This run uses the IHP SG13G2 PDK with a modified .lib file. The gates' delay, capacitance and power values were changed, so the results differ from those of the original IHP SG13G2. The other PDK files (.lef, .gds, wire RC) are unchanged.

===== src/rtl/vga_pkg.sv =====
// vga_pkg: VGA 640x480@60 timing, stored image geometry and data widths
// shared by the frame buffer read side and the capture-side address counter.
package vga_pkg;

  // Horizontal timing in pixel clocks
  localparam int H_ACTIVE = 640;
  localparam int H_FP     = 16;
  localparam int H_SYNC   = 96;
  localparam int H_BP     = 48;
  localparam int H_TOTAL  = H_ACTIVE + H_FP + H_SYNC + H_BP;

  // Vertical timing in lines
  localparam int V_ACTIVE = 480;
  localparam int V_FP     = 10;
  localparam int V_SYNC   = 2;
  localparam int V_BP     = 33;
  localparam int V_TOTAL  = V_ACTIVE + V_FP + V_SYNC + V_BP;

  // Stored image: 160x96 pixels, shown 4x4 upscaled
  localparam int IMG_W      = 160;
  localparam int IMG_H      = 96;
  localparam int IMG_SIZE   = IMG_W * IMG_H;
  localparam int SCALE_LOG2 = 2;

  // Data path widths
  localparam int ADDR_W  = 15;
  localparam int PIX_W   = 8;
  localparam int H_CNT_W = 10;
  localparam int V_CNT_W = 10;

  // Colours driven when no stored pixel is shown
  localparam logic [PIX_W-1:0] BG_COLOR    = 8'h00;
  localparam logic [PIX_W-1:0] BLANK_COLOR = 8'h00;

  typedef logic [ADDR_W-1:0] addr_t;
  typedef logic [PIX_W-1:0]  pixel_t;

  // Control bits that travel down the pipeline alongside the pixel address
  typedef struct packed {
    logic in_img;
    logic active;
    logic hsync_n;
    logic vsync_n;
  } pipe_ctrl_t;

  localparam pipe_ctrl_t CTRL_RESET = '{in_img: 1'b0, active: 1'b0,
                                        hsync_n: 1'b1, vsync_n: 1'b1};

endpackage


===== src/rtl/vga_timing.sv =====
// vga_timing: free-running pixel/line counters with raw (undelayed) sync
// levels and the visible-area flag. Geometry defaults to 640x480@60.
module vga_timing
  import vga_pkg::*;
#(
  parameter int H_ACT      = H_ACTIVE,
  parameter int H_FP_LEN   = H_FP,
  parameter int H_SYNC_LEN = H_SYNC,
  parameter int H_BP_LEN   = H_BP,
  parameter int V_ACT      = V_ACTIVE,
  parameter int V_FP_LEN   = V_FP,
  parameter int V_SYNC_LEN = V_SYNC,
  parameter int V_BP_LEN   = V_BP
) (
  input  logic               pclk,
  input  logic               in_reset,
  output logic [H_CNT_W-1:0] hcount,
  output logic [V_CNT_W-1:0] vcount,
  output logic               line_end,
  output logic               frame_wrap,
  output logic               hsync_raw,
  output logic               vsync_raw,
  output logic               active
);

  localparam int H_TOT = H_ACT + H_FP_LEN + H_SYNC_LEN + H_BP_LEN;
  localparam int V_TOT = V_ACT + V_FP_LEN + V_SYNC_LEN + V_BP_LEN;

  localparam logic [H_CNT_W-1:0] H_LAST       = H_CNT_W'(H_TOT - 1);
  localparam logic [V_CNT_W-1:0] V_LAST       = V_CNT_W'(V_TOT - 1);
  localparam logic [H_CNT_W-1:0] H_VIS_END    = H_CNT_W'(H_ACT);
  localparam logic [V_CNT_W-1:0] V_VIS_END    = V_CNT_W'(V_ACT);
  localparam logic [H_CNT_W-1:0] H_SYNC_START = H_CNT_W'(H_ACT + H_FP_LEN);
  localparam logic [H_CNT_W-1:0] H_SYNC_END   = H_CNT_W'(H_ACT + H_FP_LEN + H_SYNC_LEN);
  localparam logic [V_CNT_W-1:0] V_SYNC_START = V_CNT_W'(V_ACT + V_FP_LEN);
  localparam logic [V_CNT_W-1:0] V_SYNC_END   = V_CNT_W'(V_ACT + V_FP_LEN + V_SYNC_LEN);

  assign line_end   = (hcount == H_LAST);
  assign frame_wrap = line_end && (vcount == V_LAST);

  // Pixel counter wraps every line; line counter steps at each line end and wraps per frame.
  always_ff @(posedge pclk or posedge in_reset) begin
    if (in_reset) begin
      hcount <= '0;
      vcount <= '0;
    end else if (line_end) begin
      hcount <= '0;
      vcount <= frame_wrap ? '0 : vcount + 1'b1;
    end else begin
      hcount <= hcount + 1'b1;
    end
  end

  // Sync pulses are active low; visible area is the top-left H_ACT x V_ACT window.
  always_comb begin
    hsync_raw = !((hcount >= H_SYNC_START) && (hcount < H_SYNC_END));
    vsync_raw = !((vcount >= V_SYNC_START) && (vcount < V_SYNC_END));
    active    = (hcount < H_VIS_END) && (vcount < V_VIS_END);
  end

endmodule


===== src/rtl/vga_buffer_reader.sv =====
// vga_buffer_reader: reads the 160x96 RGB332 frame buffer and drives a
// 4x4-upscaled image onto VGA. Two-stage pipeline: stage 1 issues the RAM
// address, stage 2 registers the returned pixel together with the syncs.
module vga_buffer_reader
  import vga_pkg::*;
#(
  parameter int H_ACT      = H_ACTIVE,
  parameter int H_FP_LEN   = H_FP,
  parameter int H_SYNC_LEN = H_SYNC,
  parameter int H_BP_LEN   = H_BP,
  parameter int V_ACT      = V_ACTIVE,
  parameter int V_FP_LEN   = V_FP,
  parameter int V_SYNC_LEN = V_SYNC,
  parameter int V_BP_LEN   = V_BP,
  parameter int IMG_COLS   = IMG_W,
  parameter int IMG_ROWS   = IMG_H
) (
  input  logic              pclk,
  input  logic              in_reset,
  output logic [ADDR_W-1:0] rd_addr,
  input  logic [PIX_W-1:0]  rd_data,
  output logic [PIX_W-1:0]  rgb,
  output logic              hsync,
  output logic              vsync,
  output logic              frame_end
);

  // Image area in screen coordinates after upscaling
  localparam logic [H_CNT_W-1:0] IMG_X_END  = H_CNT_W'(IMG_COLS << SCALE_LOG2);
  localparam logic [V_CNT_W-1:0] IMG_Y_END  = V_CNT_W'(IMG_ROWS << SCALE_LOG2);
  localparam logic [H_CNT_W-1:0] IMG_X_LAST = H_CNT_W'((IMG_COLS << SCALE_LOG2) - 1);
  localparam logic [V_CNT_W-1:0] IMG_Y_LAST = V_CNT_W'((IMG_ROWS << SCALE_LOG2) - 1);
  localparam addr_t              ROW_STEP   = ADDR_W'(IMG_COLS);

  logic [H_CNT_W-1:0] hcount;
  logic [V_CNT_W-1:0] vcount;
  logic               line_end;
  logic               frame_wrap;
  logic               hsync_raw;
  logic               vsync_raw;
  logic               active;

  addr_t      row_base;
  addr_t      x_img;
  logic       in_img0;
  logic       row_done;
  logic       last_pix0;
  pipe_ctrl_t ctrl0;
  pipe_ctrl_t ctrl1;
  pixel_t     rgb_next;

  vga_timing #(
    .H_ACT      (H_ACT),
    .H_FP_LEN   (H_FP_LEN),
    .H_SYNC_LEN (H_SYNC_LEN),
    .H_BP_LEN   (H_BP_LEN),
    .V_ACT      (V_ACT),
    .V_FP_LEN   (V_FP_LEN),
    .V_SYNC_LEN (V_SYNC_LEN),
    .V_BP_LEN   (V_BP_LEN)
  ) u_timing (
    .pclk       (pclk),
    .in_reset   (in_reset),
    .hcount     (hcount),
    .vcount     (vcount),
    .line_end   (line_end),
    .frame_wrap (frame_wrap),
    .hsync_raw  (hsync_raw),
    .vsync_raw  (vsync_raw),
    .active     (active)
  );

  // Stage 0: decode the counter position into image coordinates and control bits.
  always_comb begin
    in_img0       = (hcount < IMG_X_END) && (vcount < IMG_Y_END);
    x_img         = ADDR_W'(hcount >> SCALE_LOG2);
    row_done      = &vcount[SCALE_LOG2-1:0];
    last_pix0     = (hcount == IMG_X_LAST) && (vcount == IMG_Y_LAST);
    ctrl0         = CTRL_RESET;
    ctrl0.in_img  = in_img0;
    ctrl0.active  = active;
    ctrl0.hsync_n = hsync_raw;
    ctrl0.vsync_n = vsync_raw;
  end

  // Running y_img*IMG_COLS: step once per group of scaled lines, stop after the last image row.
  always_ff @(posedge pclk or posedge in_reset) begin
    if (in_reset) begin
      row_base <= '0;
    end else if (frame_wrap) begin
      row_base <= '0;
    end else if (line_end && row_done && (vcount < IMG_Y_LAST)) begin
      row_base <= row_base + ROW_STEP;
    end
  end

  // Stage 1: issue the RAM address; frame_end marks the cycle the final image address is issued.
  always_ff @(posedge pclk or posedge in_reset) begin
    if (in_reset) begin
      rd_addr   <= '0;
      ctrl1     <= CTRL_RESET;
      frame_end <= 1'b0;
    end else begin
      rd_addr   <= in_img0 ? (row_base + x_img) : '0;
      ctrl1     <= ctrl0;
      frame_end <= last_pix0;
    end
  end

  // Stage 2 colour select: RAM data inside the image, background elsewhere, black in blanking.
  always_comb begin
    rgb_next = BLANK_COLOR;
    if (ctrl1.active) begin
      rgb_next = ctrl1.in_img ? rd_data : BG_COLOR;
    end
  end

  // Stage 2: register colour and syncs together so all three reach the DAC aligned.
  always_ff @(posedge pclk or posedge in_reset) begin
    if (in_reset) begin
      rgb   <= BLANK_COLOR;
      hsync <= 1'b1;
      vsync <= 1'b1;
    end else begin
      rgb   <= rgb_next;
      hsync <= ctrl1.hsync_n;
      vsync <= ctrl1.vsync_n;
    end
  end

endmodule


===== config.mk =====
export PLATFORM = ihp-sg13g2
export DESIGN_NAME = vga_buffer_reader
export DESIGN_NICKNAME = d
export VERILOG_FILES = /design/src/rtl/vga_pkg.sv /design/src/rtl/vga_timing.sv /design/src/rtl/vga_buffer_reader.sv
export SDC_FILE = /design/constraint.sdc
export NUM_CORES = 1
export LEC_CHECK = 0
export BUFFER_PORTS_ARGS = -buffer_cell sg13g2_buf_2
export CORE_MARGIN = 22
export CORE_UTILIZATION = 30
export DETAILED_ROUTE_END_ITERATION = 6
export HOLD_SLACK_MARGIN = 0.06
export LIB_FILES = /design/modified/sg13g2_stdcell_typ_1p20V_25C.lib
export PLACE_DENSITY = 0.45
export REMOVE_ABC_BUFFERS = 1
export SLEW_MARGIN = 20
export SYNTH_ARGS = -nofsm -noshare
export SYNTH_HDL_FRONTEND = slang
export SYNTH_SLANG_ARGS = --single-unit

===== constraint.sdc =====
create_clock -name pclk -period 3.6 [get_ports pclk]
set_input_delay 0.18 -clock pclk [delete_from_list [all_inputs] [get_ports pclk]]
set_output_delay 0.18 -clock pclk [all_outputs]
set_load 0.03 [all_outputs]

===== ihp-sg13g2_excerpts/config.mk =====
# Excerpt of ihp-sg13g2/config.mk
# The design's config.mk overrides what is set with ?=.
export DONT_USE_CELLS += \
sg13g2_lgcp_1 \
sg13g2_sighold \
sg13g2_slgcp_1 \
sg13g2_dfrbp_2
export IO_PLACER_V ?= Metal2
export IO_PLACER_H ?= Metal3
export CORE_MARGIN ?= 17.5
export PLACE_DENSITY ?= 0.65
export MIN_ROUTING_LAYER    ?= Metal2
export MAX_ROUTING_LAYER    ?= Metal5

===== ihp-sg13g2_excerpts/tech.lef =====
# Excerpt of ihp-sg13g2/lef/sg13g2_tech.lef
LAYER Metal1
  TYPE ROUTING ;
  DIRECTION HORIZONTAL ;
  PITCH 0.42 ;
  WIDTH 0.16 ;
END Metal1
LAYER Metal2
  TYPE ROUTING ;
  DIRECTION VERTICAL ;
  PITCH 0.48 ;
  WIDTH 0.20 ;
END Metal2
LAYER Metal3
  TYPE ROUTING ;
  DIRECTION HORIZONTAL ;
  PITCH 0.42 ;
  WIDTH 0.20 ;
END Metal3
LAYER Metal4
  TYPE ROUTING ;
  DIRECTION VERTICAL ;
  PITCH 0.48 ;
  WIDTH 0.20 ;
END Metal4
LAYER Metal5
  TYPE ROUTING ;
  DIRECTION HORIZONTAL ;
  PITCH 0.42 ;
  WIDTH 0.20 ;
END Metal5
# Excerpt of ihp-sg13g2/lef/sg13g2_stdcell.lef
SITE CoreSite
  CLASS CORE ;
  SIZE 0.48 BY 3.78 ;
END CoreSite

===== ihp-sg13g2_excerpts/setRC.tcl =====
# Excerpt of ihp-sg13g2/setRC.tcl
# Resistance in kohm and capacitance in pF, per um of wire. Final timing uses extracted values instead.
set_layer_rc -layer Metal2 -resistance 2.53519E-03 -capacitance 1.69121E-04
set_layer_rc -layer Metal3 -resistance 1.54329E-03 -capacitance 1.82832E-04
set_layer_rc -layer Metal4 -resistance 6.31424E-04 -capacitance 1.66454E-04
set_layer_rc -layer Metal5 -resistance 6.84051E-04 -capacitance 8.57431E-05
set_wire_rc -signal -resistance 2.07259E-03 -capacitance 1.73072E-04
set_wire_rc -clock -resistance 2.48603E-03 -capacitance 1.44812E-04

===== ihp-sg13g2_excerpts/modified/cells.lib =====
/* Modified .lib (not the original IHP SG13G2 values) */
/* Excerpt of the modified library that the flow read. It holds, for a selection of cell families,
   the type with the most total area after synthesis (run 1). Some cells of the worst setup path
   after synthesis (run 1) are included. Delay tables are given for some arcs of that path, cut to
   the rows and columns near its slews and loads. Of an arc's conditions, only those that set its
   delay on the path are kept. The other tables are samples, cut to their first index points.
   Everything else is left out. */
/* /design/modified/sg13g2_stdcell_typ_1p20V_25C.lib (modified) */
library (sg13g2_stdcell_typ_1p20V_25C) {
  delay_model : table_lookup;
  capacitive_load_unit (1,pf);
  leakage_power_unit : "1pW";
  time_unit : "1ns";
  voltage_unit : "1V";
  nom_voltage : 1.2;
  power_lut_template (POWER_7x7ds1) {
    variable_1 : input_transition_time;
    variable_2 : total_output_net_capacitance;
  }
  lu_table_template (TIMING_DELAY_7x7ds1) {
    variable_1 : input_net_transition;
    variable_2 : total_output_net_capacitance;
  }
  power_lut_template (passive_POWER_7x1ds1) {
    variable_1 : input_transition_time;
  }
  cell (sg13g2_a21oi_1) {
    area : 9.072;
    cell_leakage_power : 130.504;
    pin (Y) {
      direction : "output";
      function : "!((A1*A2)+B1)";
    }
    pin (A1) {
      direction : "input";
      capacitance : 0.00370712;
    }
    pin (A2) {
      direction : "input";
      capacitance : 0.00375087;
    }
    pin (B1) {
      direction : "input";
      capacitance : 0.0035403;
    }
  }
  cell (sg13g2_a21oi_2) {
    area : 14.5152;
    pin (Y) {
      direction : "output";
      function : "!((A1*A2)+B1)";
      timing () {
        related_pin : "B1";
        timing_sense : negative_unate;
        timing_type : combinational;
        when : "(A1 * !A2)";
        cell_rise (TIMING_DELAY_7x7ds1) {
          index_1 ("0.0186, 0.0966");
          index_2 ("0.001, 0.0468");
          values ( \
            "0.0365813, 0.16125", \
            "0.0601094, 0.193315" \
          );
        }
      }
    }
    pin (A1) {
      direction : "input";
      capacitance : 0.00715004;
    }
    pin (A2) {
      direction : "input";
      capacitance : 0.00747874;
    }
    pin (B1) {
      direction : "input";
      capacitance : 0.00693734;
    }
  }
  cell (sg13g2_and2_1) {
    area : 9.072;
    cell_leakage_power : 107.336;
    pin (X) {
      direction : "output";
      function : "(A*B)";
      timing () {
        related_pin : "A";
        timing_sense : positive_unate;
        timing_type : combinational;
        cell_rise (TIMING_DELAY_7x7ds1) {
          index_1 ("0.0186, 0.0966, 0.174");
          index_2 ("0.001, 0.0234");
          values ( \
            "0.0696124, 0.141836", \
            "0.103412, 0.176657", \
            "0.125592, 0.199705" \
          );
        }
      }
    }
    pin (A) {
      direction : "input";
      capacitance : 0.00310192;
    }
    pin (B) {
      direction : "input";
      capacitance : 0.00309407;
    }
  }
  cell (sg13g2_buf_16) {
    area : 45.36;
    cell_leakage_power : 2147.35;
    pin (X) {
      direction : "output";
      function : "A";
    }
    pin (A) {
      direction : "input";
      capacitance : 0.0168794;
    }
  }
  cell (sg13g2_buf_2) {
    area : 9.072;
    pin (X) {
      direction : "output";
      function : "A";
      timing () {
        related_pin : "A";
        timing_sense : positive_unate;
        timing_type : combinational;
        cell_fall (TIMING_DELAY_7x7ds1) {
          index_1 ("0.0966, 0.174");
          index_2 ("0.001, 0.0468, 0.078");
          values ( \
            "0.0798095, 0.131322, 0.160205", \
            "0.0993692, 0.152444, 0.181452" \
          );
        }
      }
    }
    pin (A) {
      direction : "input";
      capacitance : 0.00259307;
    }
  }
  cell (sg13g2_dfrbpq_1) {
    area : 48.9888;
    cell_leakage_power : 469.675;
    pin (Q) {
      direction : "output";
      function : "IQ";
      timing () {
        related_pin : "CLK";
        timing_sense : non_unate;
        timing_type : rising_edge;
        cell_rise (TIMING_DELAY_7x7ds1) {
          index_1 ("0.0186, 0.0966, 0.174");
          index_2 ("0.001, 0.0234");
          values ( \
            "0.15006, 0.212694", \
            "0.186128, 0.249314", \
            "0.21077, 0.27384" \
          );
        }
      }
    }
    pin (CLK) {
      direction : "input";
      capacitance : 0.00310204;
      internal_power () {
        rise_power (passive_POWER_7x1ds1) {
          index_1 ("0.0186, 0.0966, 0.174");
          values ( \
            "0.00718042, 0.00692933, 0.00694648" \
          );
        }
      }
    }
    pin (D) {
      direction : "input";
      capacitance : 0.00158997;
    }
    pin (RESET_B) {
      direction : "input";
      capacitance : 0.00569706;
    }
    ff (IQ,IQN) {
      clear : "RESET_B'";
      clocked_on : "CLK";
      next_state : "D";
    }
  }
  cell (sg13g2_inv_1) {
    area : 5.4432;
    cell_leakage_power : 81.2741;
    pin (Y) {
      direction : "output";
      function : "!(A)";
      timing () {
        related_pin : "A";
        timing_sense : negative_unate;
        timing_type : combinational;
        cell_rise (TIMING_DELAY_7x7ds1) {
          index_1 ("0.0186, 0.0966");
          index_2 ("0.001, 0.0234");
          values ( \
            "0.0232381, 0.0959335", \
            "0.0450117, 0.143938" \
          );
        }
      }
    }
    pin (A) {
      direction : "input";
      capacitance : 0.00301082;
    }
  }
  cell (sg13g2_mux2_1) {
    area : 18.144;
    pin (X) {
      direction : "output";
      function : "(!S*A0)+(S*A1)";
      timing () {
        related_pin : "S";
        timing_sense : negative_unate;
        timing_type : combinational;
        when : "(A0 * !A1)";
        cell_fall (TIMING_DELAY_7x7ds1) {
          index_1 ("0.0186, 0.0966, 0.174");
          index_2 ("0.001, 0.0234, 0.039");
          values ( \
            "0.182961, 0.270183, 0.317871", \
            "0.227029, 0.314156, 0.362005", \
            "0.255111, 0.342082, 0.390127" \
          );
        }
      }
    }
    pin (A0) {
      direction : "input";
      capacitance : 0.00319763;
    }
    pin (A1) {
      direction : "input";
      capacitance : 0.0033173;
    }
    pin (S) {
      direction : "input";
      capacitance : 0.00580786;
    }
  }
  cell (sg13g2_mux2_2) {
    area : 19.9584;
    cell_leakage_power : 488.681;
    pin (X) {
      direction : "output";
      function : "(!S*A0)+(S*A1)";
    }
    pin (A0) {
      direction : "input";
      capacitance : 0.00318789;
    }
    pin (A1) {
      direction : "input";
      capacitance : 0.00330656;
    }
    pin (S) {
      direction : "input";
      capacitance : 0.00579851;
    }
  }
  cell (sg13g2_nand3_1) {
    area : 9.072;
    cell_leakage_power : 110.725;
    pin (Y) {
      direction : "output";
      function : "!(A*B*C)";
      timing () {
        related_pin : "A";
        timing_sense : negative_unate;
        timing_type : combinational;
        cell_fall (TIMING_DELAY_7x7ds1) {
          index_1 ("0.3294, 0.6408, 1.263");
          index_2 ("0.001, 0.0234");
          values ( \
            "0.112472, 0.323655", \
            "0.146482, 0.417757", \
            "0.195152, 0.55319" \
          );
        }
      }
      internal_power () {
        related_pin : "C";
        rise_power (POWER_7x7ds1) {
          index_1 ("0.0186, 0.0966");
          index_2 ("0.001, 0.0234, 0.039");
          values ( \
            "0.00160658, 0.00161472, 0.00158766", \
            "0.00146154, 0.00154183, 0.00153787" \
          );
        }
      }
    }
    pin (A) {
      direction : "input";
      capacitance : 0.00339813;
    }
    pin (B) {
      direction : "input";
      capacitance : 0.0035512;
    }
    pin (C) {
      direction : "input";
      capacitance : 0.00351542;
    }
  }
  cell (sg13g2_nor2_1) {
    area : 7.2576;
    cell_leakage_power : 95.362;
    pin (Y) {
      direction : "output";
      function : "!(A+B)";
    }
    pin (A) {
      direction : "input";
      capacitance : 0.00297987;
    }
    pin (B) {
      direction : "input";
      capacitance : 0.00286068;
    }
  }
  cell (sg13g2_nor4_2) {
    area : 21.7728;
    pin (Y) {
      direction : "output";
      function : "!(A+B+C+D)";
      timing () {
        related_pin : "C";
        timing_sense : negative_unate;
        timing_type : combinational;
        cell_rise (TIMING_DELAY_7x7ds1) {
          index_1 ("0.174, 0.3294");
          index_2 ("0.001, 0.0468, 0.078");
          values ( \
            "0.16385, 0.521146, 0.752695", \
            "0.192384, 0.582664, 0.816386" \
          );
        }
      }
    }
    pin (A) {
      direction : "input";
      capacitance : 0.0056437;
    }
    pin (B) {
      direction : "input";
      capacitance : 0.00560282;
    }
    pin (C) {
      direction : "input";
      capacitance : 0.00555862;
    }
    pin (D) {
      direction : "input";
      capacitance : 0.00542329;
    }
  }
  cell (sg13g2_o21ai_1) {
    area : 9.072;
    cell_leakage_power : 110.177;
    pin (Y) {
      direction : "output";
      function : "!((A1+A2)*B1)";
      timing () {
        related_pin : "A1";
        timing_sense : negative_unate;
        timing_type : combinational;
        cell_rise (TIMING_DELAY_7x7ds1) {
          index_1 ("0.0186, 0.0966");
          index_2 ("0.001, 0.0234, 0.039");
          values ( \
            "0.0828835, 0.277297, 0.41042", \
            "0.118232, 0.31748, 0.450953" \
          );
        }
      }
    }
    pin (A1) {
      direction : "input";
      capacitance : 0.00384357;
    }
    pin (A2) {
      direction : "input";
      capacitance : 0.00380828;
    }
    pin (B1) {
      direction : "input";
      capacitance : 0.00365898;
    }
  }
  cell (sg13g2_or3_1) {
    area : 12.7008;
    cell_leakage_power : 118.265;
    pin (X) {
      direction : "output";
      function : "(A+B+C)";
      timing () {
        related_pin : "A";
        timing_sense : positive_unate;
        timing_type : combinational;
        cell_rise (TIMING_DELAY_7x7ds1) {
          index_1 ("0.0186, 0.0966, 0.174");
          index_2 ("0.001, 0.0234");
          values ( \
            "0.0522907, 0.10708", \
            "0.085408, 0.140516", \
            "0.107924, 0.163916" \
          );
        }
      }
    }
    pin (A) {
      direction : "input";
      capacitance : 0.00352815;
    }
    pin (B) {
      direction : "input";
      capacitance : 0.00343758;
    }
    pin (C) {
      direction : "input";
      capacitance : 0.00326819;
    }
  }
  cell (sg13g2_xnor2_1) {
    area : 14.5152;
    cell_leakage_power : 297.994;
    pin (Y) {
      direction : "output";
      function : "!(A^B)";
      timing () {
        related_pin : "A";
        timing_sense : non_unate;
        timing_type : combinational;
        cell_rise (TIMING_DELAY_7x7ds1) {
          index_1 ("0.0186, 0.0966");
          index_2 ("0.001, 0.0234");
          values ( \
            "0.0495005, 0.169638", \
            "0.0745634, 0.198911" \
          );
        }
      }
      internal_power () {
        related_pin : "B";
        rise_power (POWER_7x7ds1) {
          index_1 ("0.0186, 0.0966");
          index_2 ("0.001, 0.0234");
          values ( \
            "0.00747738, 0.0074463", \
            "0.00716042, 0.00730861" \
          );
        }
      }
    }
    pin (A) {
      direction : "input";
      capacitance : 0.00742076;
    }
    pin (B) {
      direction : "input";
      capacitance : 0.00671657;
    }
  }
}

# results with the modified .lib
The excerpt's cells in the synthesized netlist (run 1)
instances and area
  library cell                   count  total area (sq um)
  dfrbpq_1                       60     2939.3
  xnor2_1                        15     217.7
  nand3_1                        20     181.4
  and2_1                         19     172.4
  nor2_1                         22     159.7
  o21ai_1                        14     127.0
  buf_16                         2      90.7
  a21oi_1                        7      63.5
  inv_1                          9      49.0
  nor4_2                         2      43.5
  or3_1                          2      25.4
  mux2_2                         1      20.0
  mux2_1                         1      18.1
  a21oi_2                        1      14.5
  buf_2                          1      9.1
  types not in the excerpt (17)  86     876.3
  all cells                      262    5007.7

Worst setup path after synthesis (run 1), arc by arc
No wires, ideal clock.

start of the path
  kind = reg-to-reg
  clock arrival at the launching flip-flop = 0.0000 ns

arc by arc
  library cell  pins    edge in and out  slew at the input (ns)  fanout  load (pF)  cell delay (ns)  arrival at the output (ns)
  dfrbpq_1      CLK->Q  rise->rise       0.0000                  1       0.0172     0.1866           0.1866
  buf_16        A->X    rise->rise       0.0760                  9       0.0361     0.0744           0.2609
  nand3b_1      C->Y    rise->fall       0.0210                  4       0.0175     0.1675           0.4285
  nor4_2        C->Y    fall->rise       0.1742                  8       0.0300     0.3903           0.8188
  nand3_1       A->Y    rise->fall       0.3928                  1       0.0026     0.1349           0.9536
  buf_2         A->X    fall->fall       0.1076                  10      0.0377     0.1240           1.0777
  a21oi_2       B1->Y   fall->rise       0.0575                  1       0.0059     0.0620           1.1397
  mux2_1        S->X    rise->fall       0.0513                  1       0.0016     0.2038           1.3435

at the end point
  arrival = 1.3435 ns
  data required time = 3.4790 ns
  setup slack = 2.1356 ns

# results with the modified .lib
==> impl_metrics.env, run 1 <==
export IMPL_outcome="complete, but fails checks"
export IMPL_violations="max-fanout violations"
export IMPL_synthTopCellsByArea="dfrbpq_1, xnor2_1, nand3_1"
export IMPL_critPathBufInv=1
export IMPL_stdcell_count=328
export IMPL_postCtsSetupBuffers=0
export IMPL_clock_latency_ns=0.26
export IMPL_dieArea_um2=30000
export IMPL_path_cells="nand4_1, nor4_2, nand3_1, buf_1, o21ai_1, a21oi_1"
export IMPL_reg2reg_slack_ns=1.59
export IMPL_area_growth_pct=15.9
export IMPL_final_layout_size_suffix_gt1_share_pct=17.7
export IMPL_portBuffers=35
export IMPL_critPathSlowestCell="nor4_2"
export IMPL_routedWlPerCell_um=24.5
export IMPL_fmax_mhz=497
export IMPL_via_count=1911
export IMPL_syn_inst=262
export IMPL_yosys_warnings=1
export IMPL_place_inst=299
export IMPL_cpPeakStageDelay_ns=0.58
export IMPL_period_needed_ns=2.01
export IMPL_multiInputGateArea_um2=1830
export IMPL_grt_max_degree=17
export IMPL_core_um2=16600
export IMPL_avgSynthCellArea_um2=19.1
export IMPL_first_pass_iters=4
export IMPL_timing_rr_start="u_timing.hcount[0]$_DFF_PP0_"
export IMPL_fillCellCount=1087
export IMPL_setup_violations=0
export IMPL_crit_start="u_timing.hcount[0]$_DFF_PP0_"
export IMPL_overflow=0
export IMPL_crit_type="register to register"
export IMPL_antenna_found_initial=0
export IMPL_cp_max_fo=8
export IMPL_post_route_period_util_pct=55.9
export IMPL_grt_util_all_layers_pct=4.00
export IMPL_reg2reg_to="row_base[8]$_DFFE_PP0P_"
export IMPL_vias_per_cell=5.83
export IMPL_finalHoldViolations=0
export IMPL_cts_sinks=60
export IMPL_cts_root_buf="buf_4"
export IMPL_dp_hpwl_um=5900
export IMPL_cap_violations=0
export IMPL_drv_fanout=1
export IMPL_worstPathArrival_ns=2.14
export IMPL_yosys_area_top_type="dfrbpq_1"
export IMPL_startpoint_type="register"
export IMPL_ctsHtreeMaxLevel=4
export IMPL_cts_tree="built"
export IMPL_drtIter0Drc=75
export IMPL_clock_path_buffers=2
export IMPL_drc=0
export IMPL_power_leakage_nw=564
export IMPL_dieWidth_um=173
export IMPL_ys_seq_area_share_pct=58.7
export IMPL_tns_ns=0
export IMPL_crit_path_end_kind="register"
export IMPL_synth_seq_cells=60
export IMPL_ant_nets=0
export IMPL_start_util_pct=30.2
export IMPL_layout_nets=336
export IMPL_grt_pass1_wl_um=13500
export IMPL_taps=0
export IMPL_cellPowerDensity_nw_per_um2=185
export IMPL_rows=34
export IMPL_gp_congestion=0.524
export IMPL_path_clk_slew_ns=0.03
export IMPL_irDropWorstVdd_mv=3.75
export IMPL_yosysTopAreaCellShare_pct=58.7
export IMPL_required_ns=3.73
export IMPL_diodes=0
export IMPL_io_pins=36
export IMPL_totalWireLength_um=8050
export IMPL_max_slew_margin_rel_pct=78.4
export IMPL_die_h_um=173
export IMPL_final_max_slew_viol_count=0
export IMPL_reg2reg_depth=6
export IMPL_regArea_um2=2940
export IMPL_hp_class="input pin to async pin"
export IMPL_grt_pass1_vias=2105
export IMPL_finish_utilization_pct=35.0
export IMPL_clock_skew_ns=0.00364
export IMPL_cts_made_buffers=17
export IMPL_netlist_area_um2=5010
export IMPL_yosysUniqueCellTypes=32
export IMPL_worst_pin_slew_ns=0.542
export IMPL_rsz0062_at_grt="no"
export IMPL_cp_top_family="simple AND/OR/NAND/NOR gates"
## per-stage QoR
| stage | instance area (µm²) | setup WS, ns | hold WS, ns | power (W) |
|---|---|---|---|---|
| 6_report | 5810 | 1.59 | 0.175 | 0.00107 |
| 5_1_grt | 5810 | 1.34 | 0.177 | 0.00112 |
| 4_1_cts | 5810 | 1.54 | 0.172 | 0.00109 |
| 3_5_place_dp | 5260 | 1.57 | 0.179 | 0.000608 |
| 3_3_place_gp | 5260 | 1.63 | 0.177 | 0.000609 |
| 2_1_floorplan | 4820 | 1.70 | 0.177 | 0.000599 |
## registers in the layout (all words and copies together), names as in the netlist
name / cells
frame_end: 1
ctrl1: 4
u_timing.vcount: 10
vsync: 1
row_base: 10
rgb: 8
u_timing.hcount: 10
hsync: 1
rd_addr: 15
## power breakdown
part / switching [W] / internal (W)
clock network: 0.000195 / 0.000268
logic: 0.0000166 / 0.00000956
registers: 0.000000587 / 0.000581
## how the worst max path moves through the flow
| stage | end | cells past startpoint |
|---|---|---|
| after floorplan | row_base[7]$_DFFE_PP0P_ | 5 |
| after global placement | row_base[8]$_DFFE_PP0P_ | 6 |
| after detailed placement | row_base[8]$_DFFE_PP0P_ | 6 |
| after CTS | row_base[8]$_DFFE_PP0P_ | 6 |
| after global routing | row_base[8]$_DFFE_PP0P_ | 6 |
| final | row_base[8]$_DFFE_PP0P_ | 6 |
## worst register-to-register path, delay by kind of cell, from the launching register on
kind                   cells  stage delay, ns
AOI/OAI and AO/OA          2            0.21
buffers and inverters      1            0.17
DFF                        1            0.22
and+or+nand+nor            3            1.29
## cells in the mapped netlist
cell	count
xnor2_1	15
or2_2	1
a22oi_1	1
nor2_1	22
or4_1	1
and2_1	19
dfrbpq_1	60
nand3_1	20
nand2b_1	6
or2_1	2
buf_2	1
mux2_2	1
or3_1	2
nor3_1	2
mux2_1	1
nand4_1	10
o21ai_1	14
and3_1	4
nand3b_1	5
a21oi_2	1
nor4_1	3
or4_2	1
and4_1	1
a21o_1	2
nor4_2	2
buf_16	2
a21oi_1	7
inv_1	9
xor2_1	12
nand2_1	18
buf_1	12
nor2b_1	5
## cell type report
cell class,count,area share (%)
Clock buffer,17,6.75
Clock inverter,4,0.375
Inverter,9,0.844
Multi-Input combinational cell,178,31.6
Sequential cell,60,50.6
Timing Repair Buffer,60,9.84
## cell usage in the layout (no fill, tap or decap), types with 10 or more instances in the layout
cell | netlist | final
xnor2_1 | 15 | 15
buf_8 | 0 | 16
xor2_1 | 12 | 12
nand2_1 | 18 | 18
nand3_1 | 20 | 20
nor2_1 | 22 | 22
inv_1 | 9 | 13
dfrbpq_1 | 60 | 60
buf_1 | 12 | 17
o21ai_1 | 14 | 14
buf_2 | 1 | 35
nand4_1 | 10 | 10
and2_1 | 19 | 19
## what timing repair did
| action | CTS | global route |
|---|---|---|
| gates resized for setup | 0 | 0 |
| hold buffers | 8 | 0 |
| hold endpoints to repair | 8 | 0 |
## cell families after synthesis
group	count (synthesis)	synth area share [%]
AOI/OAI and AO/OA	25	4.82
buffers and inverters	24	4.71
xor gates and xnor gates	27	7.83
muxes	2	0.761
DFF	60	58.7
and+or+nand+nor	124	23.2
## per-layer routing
layer	up-vias	GRT usage, %	routed length, µm
Metal4	0	0	3
Metal2	852	9.71	4270
Metal5	-	0	0
Metal3	2	6.63	3780
Metal1	1057	-	-
No activity file was read; power rests on OpenSTA's default activity.
==> inputs of run 2 (changes only) <==
--- a/config.mk
+++ b/config.mk
@@ -5,6 +5,7 @@
 export SDC_FILE = /design/constraint.sdc
 export NUM_CORES = 1
 export LEC_CHECK = 0
+export ABC_AREA = 1
 export BUFFER_PORTS_ARGS = -buffer_cell sg13g2_buf_2
 export CORE_MARGIN = 22
 export CORE_UTILIZATION = 30
==> constraint.sdc (replaced) <==
create_clock -name pclk -period 2.03 [get_ports pclk]
set_input_delay 0.1015 -clock pclk [delete_from_list [all_inputs] [get_ports pclk]]
set_output_delay 0.1015 -clock pclk [all_outputs]
set_load 0.03 [all_outputs]
# results with the modified .lib
==> run 2 against run 1 <==
- the flow still finishes with violations (max-fanout violations)
- global-route usage rose by 0.14 points
- design area rose by 2.3%
- clock power rose by 79%
- first-iteration DRC count is 35% higher
- synthesized area is 0.54% higher
- flip-flop and latch count stayed put
- critical endpoint is now row_base[14]$_DFFE_PP0P_
- largest cell class unchanged
- highest routed layer unchanged
==> impl_metrics.env, run 2 <==
export IMPL_outcome="complete, but fails checks"
export IMPL_violations="max-fanout violations"
export IMPL_top_register="rd_addr"
export IMPL_startpoint_type="register"
export IMPL_total_power_w=0.00191
export IMPL_die_h_um=174
export IMPL_grt_util_all_layers_pct=4.14
export IMPL_cts_sinks=60
export IMPL_ctsHtreeMaxLevel=4
export IMPL_period_needed_ns=1.48
export IMPL_critPathSlowestCell="nor2_2"
export IMPL_cts_root_buf="buf_4"
export IMPL_post_route_period_util_pct=72.8
export IMPL_yosys_warnings=1
export IMPL_ys_top_cells_by_count="dfrbpq_1, nand2_1, nand3_1"
export IMPL_diodes=0
export IMPL_dieWidth_um=174
export IMPL_avgSynthCellArea_um2=16.7
export IMPL_antenna_found_initial=0
export IMPL_max_slew_margin_rel_pct=87.6
export IMPL_tns_ns=0
export IMPL_cts_tree="built"
export IMPL_worst_pin_slew_ns=0.312
export IMPL_setup_violations=0
export IMPL_syn_inst=301
export IMPL_path_clk_slew_ns=0.03
export IMPL_grt_max_degree=17
export IMPL_dpl_cell_area_um2=5400
export IMPL_yosys_area_top_type="dfrbpq_1"
export IMPL_ys_seq_area_share_pct=58.4
export IMPL_final_max_slew_viol_count=0
export IMPL_clock_path_buffers=2
export IMPL_fillCellCount=1064
export IMPL_drv_fanout=1
export IMPL_area_growth_pct=18.0
export IMPL_cts_made_buffers=17
export IMPL_overflow=0
export IMPL_dieArea_um2=30100
export IMPL_layout_common_cells="dfrbpq_1, nand2_1, nand3_1"
export IMPL_postCtsSetupBuffers=0
export IMPL_hp_class="input pin to async pin"
export IMPL_layout_nets=382
export IMPL_reg2reg_slack_ns=0.55
export IMPL_vias_per_cell=5.83
export IMPL_cts_resized_gates=0
export IMPL_taps=0
export IMPL_final_common_cell="dfrbpq_1"
export IMPL_ant_nets=0
export IMPL_crit_path_end_kind="register"
export IMPL_yosysUniqueCellTypes=27
export IMPL_regArea_um2=2940
export IMPL_required_ns=2.18
export IMPL_multiInputGateArea_um2=1830
export IMPL_finalHoldViolations=0
export IMPL_fmax_mhz=677
export IMPL_cpPeakStageDelay_ns=0.31
export IMPL_final_layout_size_suffix_gt1_share_pct=17.1
export IMPL_synth_main_ff_cell="dfrbpq_1"
export IMPL_drtIter0Drc=101
export IMPL_synth_seq_cells=60
export IMPL_top_usage_layer="Metal2"
export IMPL_grt_pass1_wl_um=13900
export IMPL_final_area_um2=5940
export IMPL_gp_congestion=0.522
export IMPL_first_pass_iters=4
export IMPL_rows=34
export IMPL_io_pins=36
export IMPL_place_ws_ns=0.536
export IMPL_portBuffers=35
export IMPL_clock_skew_ns=0.00494
export IMPL_reg2reg_to="row_base[14]$_DFFE_PP0P_"
export IMPL_setup_ws_ns=0.552
export IMPL_reg2reg_depth=9
export IMPL_use_metal4_pct=0
export IMPL_yosysTopAreaCellShare_pct=58.4
export IMPL_core_um2=16600
export IMPL_cap_violations=0
export IMPL_via_count=2180
export IMPL_netlist_area_um2=5030
export IMPL_dp_hpwl_um=6370
export IMPL_routedWlPerCell_um=22.7
export IMPL_irDropWorstVdd_mv=3.44
export IMPL_grt_pass1_vias=2296
export IMPL_totalWireLength_um=8480
export IMPL_power_leakage_nw=562
export IMPL_largest_reg_flops=15
export IMPL_clock_latency_ns=0.26
export IMPL_grt_use_metal3_pct=6.88
export IMPL_path_cells="nand2_2, nor2_2, nand3_1, nor2_2, nand2_2, buf_1, buf_1, nand3_1, nand2_1"
export IMPL_yosysMostFrequentCell="dfrbpq_1"
export IMPL_metal2_usage_pct=10.0
export IMPL_hold_slack_ns=0.179
export IMPL_cp_max_fo=8
export IMPL_synthTopCellsByArea="dfrbpq_1, nand3_1, nand2_1"
export IMPL_drc=0
export IMPL_crit_type="register to register"
export IMPL_timing_rr_start="u_timing.hcount[0]$_DFF_PP0_"
export IMPL_rsz0062_at_grt="no"
export IMPL_cts_hold_buf=8
export IMPL_worstPathArrival_ns=1.63
export IMPL_cellPowerDensity_nw_per_um2=321
export IMPL_start_util_pct=30.3
-- run 2: cell count changes in the layout (fill, tap and decap cells not counted), moves of 12 or more --
cell	change
nand2_1	+26
and2_1	-19
o21ai_1	-12
nand3_1	+18
inv_1	+23
-- run 2: worst max path at each step --
stage                                 startpoint                        to  slack (ns)  cells past startpoint
global placement    u_timing.hcount[0]$_DFF_PP0_  row_base[12]$_DFFE_PP0P_        0.59                      9
global route        u_timing.hcount[0]$_DFF_PP0_  row_base[11]$_DFFE_PP0P_        0.39                      9
detailed placement  u_timing.hcount[0]$_DFF_PP0_  row_base[13]$_DFFE_PP0P_        0.54                      9
floorplan                               in_reset        ctrl1[0]$_DFF_PP1_        0.42                      1
CTS                 u_timing.hcount[0]$_DFF_PP0_  row_base[13]$_DFFE_PP0P_        0.53                      9
finish              u_timing.hcount[0]$_DFF_PP0_  row_base[14]$_DFFE_PP0P_        0.55                      9
-- run 2: final cells by class --
type                    instances  share of cell area (%)
flip-flops and latches         60                    49.5
multi-input cells             200                    30.8
repair buffers                 59                    9.50
clock buffers                  17                    6.60
inverters                      34                    3.24
clock inverters                 4                   0.367
-- run 2: stage by stage --
stage	utilization, %	cells
2_1_floorplan	-	294
3_5_place_dp	32.5	345
3_3_place_gp	32.5	345
6_report	35.8	374
5_1_grt	35.8	374
4_1_cts	35.8	374
-- run 2: cells by family after synthesis --
group | after synthesis | synth area share [%]
AO/OA/AOI/OAI | 23 | 4.50
XOR/XNOR | 18 | 5.19
buffers and inverters | 41 | 5.26
flip-flops | 60 | 58.4
AND/OR/NAND/NOR | 159 | 26.7
-- run 2: power by group --
part           total [W]  internal, W  switching, W
sequential       0.00103      0.00103    0.00000101
clock           0.000830     0.000476      0.000354
combinational  0.0000476    0.0000182     0.0000293
-- run 2: metal layers --
metal | part of all wire [%] | wire length, µm | up-vias
Metal5 | 0 | 0 | -
Metal2 | 52 | 4410 | 995
Metal1 | - | - | 1167
Metal3 | 47 | 4010 | 18
Metal4 | 0.73 | 62 | 0
-- run 2: critical path, delay by kind of cell (launching register included) --
family        cells  cell delay [ns]
flops             1             0.22
buf+inv           2             0.26
simple gates      7             0.88
==> inputs of run 3 (changes only) <==
==> constraint.sdc (replaced) <==
create_clock -name pclk -period 1.4 [get_ports pclk]
set_input_delay 0.07 -clock pclk [delete_from_list [all_inputs] [get_ports pclk]]
set_output_delay 0.07 -clock pclk [all_outputs]
set_load 0.03 [all_outputs]
# results with the modified .lib
==> run 3 against run 2 <==
- the flow still finishes with violations (max-fanout violations)
- clock skew fell by 0.0027 ns
- via count decreased by 0.14%
- combinational power rose by 51%
- critical path type unchanged
- critical endpoint is now row_base[11]$_DFFE_PP0P_
- highest routed layer unchanged
==> impl_metrics.env, run 3 (synthesis results as in run 2) <==
export IMPL_taps=0
export IMPL_place_inst=360
export IMPL_area_growth_pct=21.3
export IMPL_rsz0062_at_grt="no"
export IMPL_final_max_slew_viol_count=0
export IMPL_setup_violations=0
export IMPL_largest_reg_flops=15
export IMPL_path_clk_slew_ns=0.03
export IMPL_clock_skew_ns=0.00221
export IMPL_cp_endpoint="row_base[11]$_DFFE_PP0P_"
export IMPL_post_route_period_util_pct=88.3
export IMPL_tns_ns=0
export IMPL_top_register="rd_addr"
export IMPL_route_metal4_wl_um=13
export IMPL_grt_pass1_wl_um=14100
export IMPL_worstPathArrival_ns=1.38
export IMPL_cts_made_buffers=17
export IMPL_swShare_pct=20.0
export IMPL_crit_type="register to register"
export IMPL_finalHoldViolations=0
export IMPL_cap_violations=0
export IMPL_power_leakage_nw=555
export IMPL_dieWidth_um=174
export IMPL_gp_congestion=0.521
export IMPL_route_metal3_wl_um=3920
export IMPL_irDropWorstVdd_mv=6.62
export IMPL_cpPeakStageDelay_ns=0.24
export IMPL_final_layout_size_suffix_gt1_share_pct=18.2
export IMPL_final_common_cell="dfrbpq_1"
export IMPL_core_um2=16600
export IMPL_layout_nets=399
export IMPL_timing_rr_start="u_timing.hcount[8]$_DFF_PP0_"
export IMPL_pwr_share_clk_pct=43.3
export IMPL_io_pins=36
export IMPL_critical_path_depth=6
export IMPL_seq_power_share_pct=54.1
export IMPL_grt_util_all_layers_pct=4.14
export IMPL_violations="max-fanout violations"
export IMPL_critPathBufInv=0
export IMPL_first_pass_iters=4
export IMPL_reg2reg_depth=6
export IMPL_switchingPower_w=0.000552
export IMPL_clock_path_buffers=2
export IMPL_ctsHtreeMaxLevel=4
export IMPL_dieArea_um2=30100
export IMPL_path_cells="nand2_2, nor3_1, nand3_1, nor2_2, nand3_1, nand2_1"
export IMPL_drv_fanout=1
export IMPL_antenna_found_initial=0
export IMPL_required_ns=1.55
export IMPL_grt_pass1_vias=2378
export IMPL_dp_hpwl_um=6430
export IMPL_cts_root_buf="buf_4"
export IMPL_totalWireLength_um=8440
export IMPL_outcome="complete, but fails checks"
export IMPL_drt_metal2_wl_um=4500
export IMPL_cts_tree="built"
export IMPL_rows=34
export IMPL_worst_pin_slew_ns=0.242
export IMPL_max_slew_margin_rel_pct=90.3
export IMPL_diodes=0
export IMPL_via_count=2177
export IMPL_cp_top_family="simple AND/OR/NAND/NOR gates"
export IMPL_drc=0
export IMPL_startpoint_type="register"
export IMPL_hp_class="input pin to async pin"
export IMPL_layout_common_cells="dfrbpq_1, nand2_1, nand3_1, buf_2, inv_1"
export IMPL_start_util_pct=30.3
export IMPL_combPwrFrac_pct=2.6
export IMPL_critPathSlowestCell="dfrbpq_1"
export IMPL_cp_max_fo=6
export IMPL_path_common_cell="nand3_1"
export IMPL_drtIter0Drc=118
export IMPL_crit_path_end_kind="register"
export IMPL_p_int_w=0.00221
export IMPL_ant_nets=0
export IMPL_highest_layer="Metal4"
export IMPL_portBuffers=35
export IMPL_cellPowerDensity_nw_per_um2=453
export IMPL_hold_slack_ns=0.106
export IMPL_reg2reg_slack_ns=0.16
export IMPL_vias_per_cell=5.57
export IMPL_fmax_mhz=809
export IMPL_routedWlPerCell_um=21.6
export IMPL_total_power_w=0.00276
export IMPL_cts_sinks=60
export IMPL_die_h_um=174
export IMPL_clock_latency_ns=0.26
export IMPL_overflow=0
export IMPL_grt_max_degree=17
export IMPL_crit_start="u_timing.hcount[8]$_DFF_PP0_"
export IMPL_stdcell_count=391
export IMPL_period_needed_ns=1.24
export IMPL_reg2reg_to="row_base[11]$_DFFE_PP0P_"
[run 3: worst min-delay path by stage]
| stage | endpoint | depth (start not counted) | startpoint |
|---|---|---|---|
| finish | rd_addr[0]$_DFF_PP0_ | 2 | in_reset |
| global route | rd_addr[0]$_DFF_PP0_ | 2 | in_reset |
| CTS | rd_addr[0]$_DFF_PP0_ | 2 | in_reset |
| detailed placement | hsync$_DFF_PP1_ | 0 | ctrl1[1]$_DFF_PP1_ |
| global placement | hsync$_DFF_PP1_ | 0 | ctrl1[1]$_DFF_PP1_ |
| floorplan | rgb[0]$_DFF_PP0_ | 1 | rd_data[0] |
[run 3: cell type report]
type | instances | area [µm²]
clock inverters | 4 | 21.8
inverters | 34 | 192
flip-flops and latches | 60 | 2940
repair buffers | 76 | 724
multi-input cells | 200 | 1840
fillers | 1088 | 10500
clock buffers | 17 | 392
[run 3: worst reg2reg max path, delay by kind of cell (launching register included)]
kind             cells  stage delay [ns]
DFF                  1             0.24
and+or+nand+nor      6             0.89
[run 3: timing repair]
item                                    4_1_cts  5_1_grt
resized for setup                             0        1
endpoints found under the setup margin        0       10
hold endpoints to repair                      8        0
hold buffers                                  8        0
setup buffers                                 0        2
[run 3: per-layer routing]
metal / vias to the layer above / GRT usage (%)
Metal2: 973 / 10.1
Metal1: 1200 / -
Metal4: 0 / 0
Metal5: - / 0
Metal3: 4 / 6.80
[run 3: stage by stage]
| step | utilization, % | instance area (µm²) | setup slack (ns) |
|---|---|---|---|
| 3_5_place_dp | 33.3 | 5520 | 0.0693 |
| 4_1_cts | 36.6 | 6070 | 0.0709 |
| 2_1_floorplan | - | 4960 | -0.181 |
| 3_3_place_gp | 33.3 | 5520 | 0.110 |
| 5_1_grt | 36.8 | 6110 | 0.0252 |
| 6_report | 36.8 | 6110 | 0.163 |
[run 3: power by group through the flow]
stage                     sequential [W]  clock (W)  combinational, W
after floorplan                  0.00152          0         0.0000225
final                            0.00150    0.00120         0.0000721
after detailed placement         0.00151          0         0.0000628
after global placement           0.00151          0         0.0000633
after global routing             0.00149    0.00131         0.0000796
after CTS                        0.00149    0.00123         0.0000746
